**config.mk**
```make
export PLATFORM = asap7
export DESIGN_NAME = nx1_dpram_rdstream
export DESIGN_NICKNAME = d
export VERILOG_FILES = /design/src/rtl/nx1_dpram_rdstream.sv
export SDC_FILE = /design/constraint.sdc
export NUM_CORES = 1
export LEC_CHECK = 0
export BUFFER_PORTS_ARGS = -buffer_cell BUFx2_ASAP7_75t_R
export CAP_MARGIN = 20
export CORE_UTILIZATION = 53
export CORNER = WC
export DETAILED_ROUTE_END_ITERATION = 7
export PLACE_DENSITY = 0.86
export SLEW_MARGIN = 20
export SYNTH_ARGS = -nofsm -noshare
export SYNTH_HDL_FRONTEND = slang
export SYNTH_SLANG_ARGS = --single-unit
```
**constraint.sdc**
```tcl
# times in ps, capacitances in fF
create_clock -name CLK -period 840 [get_ports CLK]
set_input_delay 84 -clock CLK [delete_from_list [all_inputs] [get_ports CLK]]
set_output_delay 84 -clock CLK [all_outputs]
set_load 2 [all_outputs]
```
**src/rtl/nx1_dpram_rdstream.sv**
```systemverilog
// Sequential port-B reader for the 1k x 16 dual-port RAM: issues reads, buffers them in a FIFO, streams valid/ready.
// Optional NX1_RDSTREAM_LAST_EN adds OLAST, marking the final word of each command.
module nx1_dpram_rdstream #(
    parameter int AW         = 10,
    parameter int DW         = 16,
    parameter int FIFO_DEPTH = 4
) (
    input  logic          CLK,
    input  logic          RST,
    input  logic          START,
    input  logic [AW-1:0] SADR,
    input  logic [AW:0]   LEN,
    input  logic          ABORT,
    output logic          BUSY,
    output logic          DONE,
    output logic [AW-1:0] RA,
    output logic          RCS,
    output logic          RWE,
    input  logic [DW-1:0] RI,
    output logic [DW-1:0] OD,
    output logic          OVALID,
`ifdef NX1_RDSTREAM_LAST_EN
    output logic          OLAST,
`endif
    input  logic          OREADY
);

    localparam int PW = $clog2(FIFO_DEPTH);
    localparam int CW = PW + 1;
    localparam logic [AW:0] MAX_LEN = {1'b1, {AW{1'b0}}};

    typedef enum logic [1:0] {IDLE, RUN, DRAIN} state_t;

    state_t          state_q, state_d;
    logic [AW-1:0]   ra_q, ra_d;
    logic [AW:0]     issue_cnt_q, issue_cnt_d;
    logic [AW:0]     accept_cnt_q, accept_cnt_d;
    logic            inflight_q, inflight_d;
    logic            done_q, done_d;
    logic [PW-1:0]   wptr_q, wptr_d;
    logic [PW-1:0]   rptr_q, rptr_d;
    logic [CW-1:0]   cnt_q, cnt_d;
    logic [DW-1:0]   mem_q [FIFO_DEPTH];
    logic [DW-1:0]   mem_d [FIFO_DEPTH];
    logic [DW-1:0]   last_od_q, last_od_d;
`ifdef NX1_RDSTREAM_LAST_EN
    logic [FIFO_DEPTH-1:0] flag_q, flag_d;
    logic                  inflight_last_q, inflight_last_d;
`endif

    logic [AW:0] len_clamped;
    logic        issue;
    logic        push;
    logic        pop;

    assign len_clamped = (LEN > MAX_LEN) ? MAX_LEN : LEN;
    // Occupancy uses registered count: a pop frees room for an issue only in the following cycle.
    assign issue  = (state_q == RUN) && (issue_cnt_q != '0)
                    && ((cnt_q + CW'(inflight_q)) < CW'(FIFO_DEPTH));
    assign push   = inflight_q;
    assign pop    = OVALID && OREADY;

    assign BUSY   = (state_q != IDLE);
    assign DONE   = done_q;
    assign RA     = ra_q;
    assign RCS    = issue;
    assign RWE    = 1'b0;
    assign OVALID = (cnt_q != '0);
    assign OD     = OVALID ? mem_q[rptr_q] : last_od_q;
`ifdef NX1_RDSTREAM_LAST_EN
    assign OLAST  = OVALID && flag_q[rptr_q];
`endif

    always_comb begin
        state_d      = state_q;
        ra_d         = ra_q;
        issue_cnt_d  = issue_cnt_q;
        accept_cnt_d = accept_cnt_q;
        inflight_d   = issue;
        done_d       = 1'b0;
        wptr_d       = wptr_q;
        rptr_d       = rptr_q;
        mem_d        = mem_q;
        last_od_d    = last_od_q;
        cnt_d        = cnt_q + CW'(push) - CW'(pop);
`ifdef NX1_RDSTREAM_LAST_EN
        flag_d          = flag_q;
        inflight_last_d = issue && (issue_cnt_q == (AW+1)'(1));
`endif

        if (push) begin
            mem_d[wptr_q] = RI;
            wptr_d        = wptr_q + PW'(1);
`ifdef NX1_RDSTREAM_LAST_EN
            flag_d[wptr_q] = inflight_last_q;
`endif
        end
        if (pop) begin
            rptr_d    = rptr_q + PW'(1);
            last_od_d = mem_q[rptr_q];
            if (accept_cnt_q != '0) begin
                accept_cnt_d = accept_cnt_q - (AW+1)'(1);
            end
        end
        if (issue) begin
            ra_d        = ra_q + AW'(1);
            issue_cnt_d = issue_cnt_q - (AW+1)'(1);
        end

        case (state_q)
            IDLE: begin
                if (START) begin
                    if (len_clamped != '0) begin
                        ra_d         = SADR;
                        issue_cnt_d  = len_clamped;
                        accept_cnt_d = len_clamped;
                        state_d      = RUN;
                    end else begin
                        done_d = 1'b1;
                    end
                end
            end
            RUN: begin
                if (issue_cnt_d == '0) begin
                    state_d = DRAIN;
                end
            end
            DRAIN: begin
                if (accept_cnt_d == '0) begin
                    state_d = IDLE;
                    done_d  = 1'b1;
                end
            end
            default: state_d = IDLE;
        endcase

        if (ABORT) begin
            state_d      = IDLE;
            issue_cnt_d  = '0;
            accept_cnt_d = '0;
            inflight_d   = 1'b0;
            done_d       = 1'b0;
            wptr_d       = '0;
            rptr_d       = '0;
            cnt_d        = '0;
        end
    end

    always_ff @(posedge CLK or posedge RST) begin
        if (RST) begin
            state_q      <= IDLE;
            ra_q         <= '0;
            issue_cnt_q  <= '0;
            accept_cnt_q <= '0;
            inflight_q   <= 1'b0;
            done_q       <= 1'b0;
            wptr_q       <= '0;
            rptr_q       <= '0;
            cnt_q        <= '0;
            mem_q        <= '{default: '0};
            last_od_q    <= '0;
`ifdef NX1_RDSTREAM_LAST_EN
            flag_q          <= '0;
            inflight_last_q <= 1'b0;
`endif
        end else begin
            state_q      <= state_d;
            ra_q         <= ra_d;
            issue_cnt_q  <= issue_cnt_d;
            accept_cnt_q <= accept_cnt_d;
            inflight_q   <= inflight_d;
            done_q       <= done_d;
            wptr_q       <= wptr_d;
            rptr_q       <= rptr_d;
            cnt_q        <= cnt_d;
            mem_q        <= mem_d;
            last_od_q    <= last_od_d;
`ifdef NX1_RDSTREAM_LAST_EN
            flag_q          <= flag_d;
            inflight_last_q <= inflight_last_d;
`endif
        end
    end

endmodule

```
==> impl_metrics.yaml, run 1 <==
status:
  status: "finished, final reports clean"
clock_network:
  clockBufferDepth: 2
  ctsResizeCount: 0
  root_buffer: "BUFx4"
  cts_setup_buffers: 0
  cts_tree: "built"
  cts_sinks: 123
  htree_levels: 4
  insertion_delay_ps: 124
  cts_made_buffers: 17
  clk_pin_slew_ps: 22
floorplan:
  rows: 50
  die_w_um: 15.84
  initial_utilization_pct: 54.60
  core_area_um2: 185.9
  die_y_um: 15.84
  die_area_um2: 250.8
  io_pins: 73
sta:
  fmaxAchievable_mhz: 1463
  hold_viol_final: 0
  slew_headroom_pct: 27.79
  min_period_over_period_pct: 81.39
  rsz0062_at_grt: "no"
  period_needed_ps: 683.7
  skew_ps: 8.500
  worst_slack_ps: 156.3
  worstMarginPinSlew_ps: 231.1
  finalSetupViolCount: 0
  report.final.slew_viol_count: 0
  fin_hold_ws_ps: 7.042
  finalSetupTns_ps: 0
drt:
  drc: 0
  via_count: 7235
  vias_per_cell: 6.977
  ant_nets: 0
  first_pass_iters: 4
  wl_per_cell_um: 1.885
  drt_iter0_markers: 148
  drt-total-wl_mm: 1.955
critical_path:
  worst_ep_required_time_ps: 756
  cp-start-kind: "flop"
  path_class: "flop to output pin"
  worstPathArrival_ps: 600
  critPathMaxFanout: 17
  reg2regPathDepth: 8
  worstSetupStartpoint: "rptr_q[1]"
  timing.rr.end: "state_q[0]"
  endpoint_kind: "output pin"
  reg2reg_from: "cnt_q[0]"
  crit_end: "OD[3]"
  r2r_slack_ps: 216
global_routing:
  grt_pass1_wl_mm: 3.121
  m4_usage_pct: 2.528
  use_m2_pct: 23.61
  grtUsagem3_pct: 18.55
  busiest_layer: "M2"
  grt-ovfl-total: 0
  grt_max_degree: 67
  gr-usage-all-layers_pct: 9.658
  grt_pass1_vias: 6410
cells_and_area:
  finalNetCount: 967
  fillCellCount: 921
  diodes: 0
  area_growth_syn_to_layout_pct: 17.81
  final_util_pct: 64.32
  drive_gt1_share_pct: 33.30
  layout_commonest_cell: "NAND2x1"
  finalNonFillerCells: 1037
  final_cell_mix: "NAND2x1 (130), DFFASRHQNx1 (123), TIEHIx1 (123)"
min_path:
  worstHoldPathType: "primary input to flop"
synthesis:
  synth_area_um2: 101.5
  ys_top_cells_by_area: "DFFASRHQNx1 (46%), NAND2x1 (11%), OA21x2 (11%), AO21x1 (4.5%), BUFx2 (3.2%)"
  synth_top_area_share_pct: 45.94
  ys_ff_latch: 123
  syn_area_per_cell_um2: 0.1400
  yosysUniqueCellTypes: 35
  synth_top_cell_by_area: "DFFASRHQNx1"
  netlist_instances: 725
  synthFlopType: "DFFASRHQNx1"
  yosysSeqAreaShare_pct: 45.94
  yosysWarnings: 1
  synthArstFlopShare_pct: 100.0
run:
  cap_violations: 0
place:
  place_congestion: 0.5689
  dp_slack_ps: 221.8
  io_buffer_count: 71
  dp.cells: 979
  hpwl_mm: 1.338
power_and_ir_drop:
  ir_worst_vdd_mv: 2.392
  p_sw_uw: 291.6
  p_clk_share_pct: 18.3
  pwr-share-seq_pct: 31.6
  p_per_area_mw_per_mm2: 6506
  p_comb_share_pct: 50.1
  p_leak_nw: 1194
  switching_share_pct: 37.48
  p_int_uw: 485.2
[how the worst min path moves through the flow]
stage,startpoint,end,depth (start not counted)
final,RI[7],mem_q[23],2
after global routing,RI[7],mem_q[55],2
after CTS,RI[10],mem_q[10],2
after detailed placement,mem_q[48],mem_q[48],2
after global placement,mem_q[48],mem_q[48],2
after floorplan,LEN[8],issue_cnt_q[8],2
[registers in the layout (all words and copies together), names as in the netlist]
name	count
rptr_q	2
mem_q	64
last_od_q	16
RA	10
accept_cnt_q	11
issue_cnt_q	11
cnt_q	3
state_q	2
inflight_q	1
wptr_q	2
DONE	1
[layer usage]
metal	part of all wire, %	up-vias	wire, um
M6	0	0	0
M2	36	3919	695
M1	-	2701	-
M4	12	75	230
M7	0	-	0
M3	49	540	955
M5	3.7	0	73
[what timing repair did]
action                                  in CTS  in global routing
hold buffers                                12                  9
hold endpoints to repair                    28                 32
endpoints found under the setup margin       0                  0
[stage by stage]
stage | power, mW | area (um^2)
final | 0.7779 | 119.6
after global routing | 0.8064 | 119.6
after CTS | 0.7746 | 117.8
after detailed placement | 0.6304 | 111.9
after global placement | 0.6254 | 111.9
after floorplan | 0.5762 | 106.8
[power groups by stage]
stage / clock network (mW) / registers, mW / logic, mW
final: 0.142 / 0.246 / 0.390
after floorplan: 0 / 0.239 / 0.337
after global routing: 0.148 / 0.250 / 0.409
after detailed placement: 0 / 0.247 / 0.383
after global placement: 0 / 0.246 / 0.379
after CTS: 0.143 / 0.246 / 0.386
[cells in the mapped netlist (all sizes together) (3+ instances only)]
cell / n
NAND2: 130
DFFASRHQN: 123
OA21: 111
INV: 65
AO21: 52
BUF: 49
AND3: 30
NOR2: 30
AND2: 20
OA211: 18
OR3: 18
XNOR2: 17
AOI21: 11
AND4: 10
AND5: 7
OR4: 6
AO32: 5
NAND3: 4
OAI21: 3
OR5: 3
[final cells by class]
type / instances / area, um^2 / area share [%]
Tie cell: 124 / 5.424 / 4.536
Inverter: 65 / 2.989 / 2.500
Tap cell: 100 / 2.916 / 2.439
Clock buffer: 20 / 3.951 / 3.304
Sequential cell: 123 / 46.63 / 39.00
Clock inverter: 11 / 1.050 / 0.8779
Timing Repair Buffer: 108 / 8.602 / 7.194
Multi-Input combinational cell: 486 / 48.01 / 40.15
[critical path, cell delays in order, from the launching register on]
cell,delay (ps)
DFFASRHQNx1,79
BUFx2,70
INVx1,100
OA211x2,98
AO21x1,48
OA21x2,43
BUFx2,35
[logic make-up (layout without fill, tap and decap cells)]
family / after synthesis / count (layout) / share of synthesized area [%]
XOR/XNOR: 19 / 19 / 3.017
AO/OA/AOI/OAI: 207 / 207 / 20.90
other: 2 / 124 / 0.08619
flip-flops: 123 / 123 / 45.94
AND/OR/NAND/NOR: 260 / 260 / 23.39
buffers and inverters: 114 / 204 / 6.666
(Power assumes the default switching activity.)
==> run 2, diff against run 1 <==
Settings changed: ABC_AREA from default to 1.
Clock period 840 ps to 665 ps, I/O delays scaled along.
==> impl_metrics.yaml, run 2 <==
status:
  status: "finished, final reports clean"
place:
  io_buffer_count: 71
  place_congestion: 0.5509
  place_area_um2: 117.7
  hpwl_mm: 1.331
clock_network:
  ctsResizeCount: 0
  htree_levels: 4
  root_buffer: "BUFx4"
  hold_buffers: 32
  clk_pin_slew_ps: 23
  cts_sinks: 123
  cts_setup_buffers: 0
  clockBufferDepth: 2
  cts_tree: "built"
  insertion_delay_ps: 125
  cts_made_buffers: 17
synthesis:
  yosysUniqueCellTypes: 36
  synthArstFlopShare_pct: 100.0
  synth_top_area_share_pct: 43.75
  yosysWarnings: 1
  synth_area_um2: 106.6
  synth_most_common_cell: "AO21x1"
  netlist_instances: 773
  yosysSeqAreaShare_pct: 43.75
  synth_top_cell_by_area: "DFFASRHQNx1"
  syn_area_per_cell_um2: 0.1379
  synthFlopType: "DFFASRHQNx1"
  ys_top_cells_by_area: "DFFASRHQNx1 (44%), AO21x1 (13%), NOR2x1 (8.1%), NAND2x1 (6.5%), AOI21x1 (3.7%)"
  synth_common_cells: "AO21x1 (153), DFFASRHQNx1 (123), NOR2x1 (99)"
  ys_ff_latch: 123
cells_and_area:
  post-route-cell-area_um2: 125.2
  drive_gt1_share_pct: 26.00
  area_growth_syn_to_layout_pct: 17.50
  final_util_pct: 63.04
  top_register: "mem_q"
  fillCellCount: 986
  regArea_um2: 46.63
  largest_registers: "mem_q x64, last_od_q x16"
  diodes: 0
  final_cell_mix: "AO21x1 (153), DFFASRHQNx1 (123), TIEHIx1 (123)"
  multi_input_area_um2: 53.09
  layout_commonest_cell: "AO21x1"
  largest_register_ffs: 64
  finalNetCount: 1029
sta:
  rsz0062_at_grt: "no"
  fmaxAchievable_mhz: 1633
  report.final.slew_viol_count: 0
  finalSetupTns_ps: 0
  min_period_over_period_pct: 92.09
  skew_ps: 8.699
  period_needed_ps: 612.4
  finalSetupViolCount: 0
  worstMarginPinSlew_ps: 244.4
  hold_viol_final: 0
  slew_headroom_pct: 23.62
drt:
  via_count: 7290
  wl_per_cell_um: 1.710
  drt-total-wl_mm: 1.888
  route.m3.wl_um: 957
  drt-m2-wl_um: 655
  wl_m4_um: 236
  ant_nets: 0
  drc: 0
  first_pass_iters: 3
  drt_iter0_markers: 132
  vias_per_cell: 6.603
  routed.top_layer: "M5"
critical_path:
  cp-start-kind: "flop"
  crit_chain: "BUFx2 > AO21x1 > AO21x1 > AND2x2 > NOR2x1 > AO21x1 > BUFx2"
  worst_ep_required_time_ps: 599
  worstPathArrival_ps: 546
  path_class: "flop to output pin"
  slowest_stage: "BUFx2"
  slowest_delay_ps: 115
  r2r_slack_ps: 125
  endpoint_kind: "output pin"
  critPathMaxFanout: 34
  cp_common_cell: "AO21x1"
floorplan:
  die_y_um: 16.18
  die_w_um: 16.18
  rows: 52
  io_pins: 73
  die_area_um2: 261.8
  initial_utilization_pct: 53.66
  core_area_um2: 198.6
power_and_ir_drop:
  pwr-share-seq_pct: 27.5
  p_sw_uw: 473.0
  p_int_uw: 660.5
  ir_worst_vdd_mv: 3.324
  switching_share_pct: 41.69
  p_clk_share_pct: 15.7
  p_comb_share_pct: 56.8
  p_leak_nw: 1177
  p_per_area_mw_per_mm2: 9061
global_routing:
  grt_pass1_vias: 6880
  grt_pass1_wl_mm: 3.202
  gr-usage-all-layers_pct: 9.171
  grt-ovfl-total: 0
  grt_max_degree: 71
min_path:
  worstHoldPathType: "primary input to flop"
run:
  cap_violations: 0
[run 2: stage by stage]
step                std cells  power (mW)  setup slack [ps]  hold slack [ps]
floorplan                 895      0.8696             15.47            73.51
global placement         1040      0.9496             136.6            101.0
detailed placement       1040      0.9571             128.3            100.8
CTS                      1104       1.138             52.44            4.036
global route             1104       1.181             32.60            1.356
finish                   1104       1.135             52.58            5.269
[run 2: layout make-up]
| class | instances | area share [%] |
|---|---|---|
| Inverter | 72 | 2.689 |
| Tap cell | 104 | 2.422 |
| Sequential cell | 123 | 37.23 |
| Clock inverter | 12 | 1.025 |
| Clock buffer | 20 | 3.109 |
| Timing Repair Buffer | 114 | 6.799 |
| Multi-Input combinational cell | 535 | 42.39 |
| Tie cell | 124 | 4.331 |
[run 2: cells by family after synthesis]
logic type             Yosys count  share of synthesized area, %
AO/OA/AOI/OAI                  250                         22.76
XOR/XNOR                        23                         3.461
flip-flops                     123                         43.75
buffers and inverters          113                         6.361
AND/OR/NAND/NOR                262                         23.58
other                            2                       0.08208
[run 2: layer usage]
layer  vias up  track usage (%)
M1        2822                -
M2        3982            20.52
M3         450            19.13
M4          36            2.779
M5           0            2.420
M6           0                0
M7           -                0
[run 2: critical path, delay by kind of cell (launching register included)]
family	cells	cell delay, ps
AOI/OAI and AO/OA	3	120
buffers and inverters	2	149
DFF	1	93
and+or+nand+nor	2	55
[run 2: path summary, 6_finish.rpt]
path | start | endpoint | cells after the start
max in group asynchronous | RST | mem_q[38] | 4
min in group asynchronous | RST | RA[6] | 3
max reg2reg | inflight_q | RA[9] | 10
min reg2reg | mem_q[3] | mem_q[3] | 2
min | RI[5] | mem_q[37] | 3
max | rptr_q[0] | OD[14] | 7
[run 2: power by group through the flow]
stage	sequential, mW	clock [mW]	combinational (mW)
detailed placement	0.315	0	0.642
global placement	0.314	0	0.635
finish	0.313	0.178	0.645
global route	0.317	0.185	0.678
CTS	0.312	0.179	0.647
floorplan	0.308	0	0.562
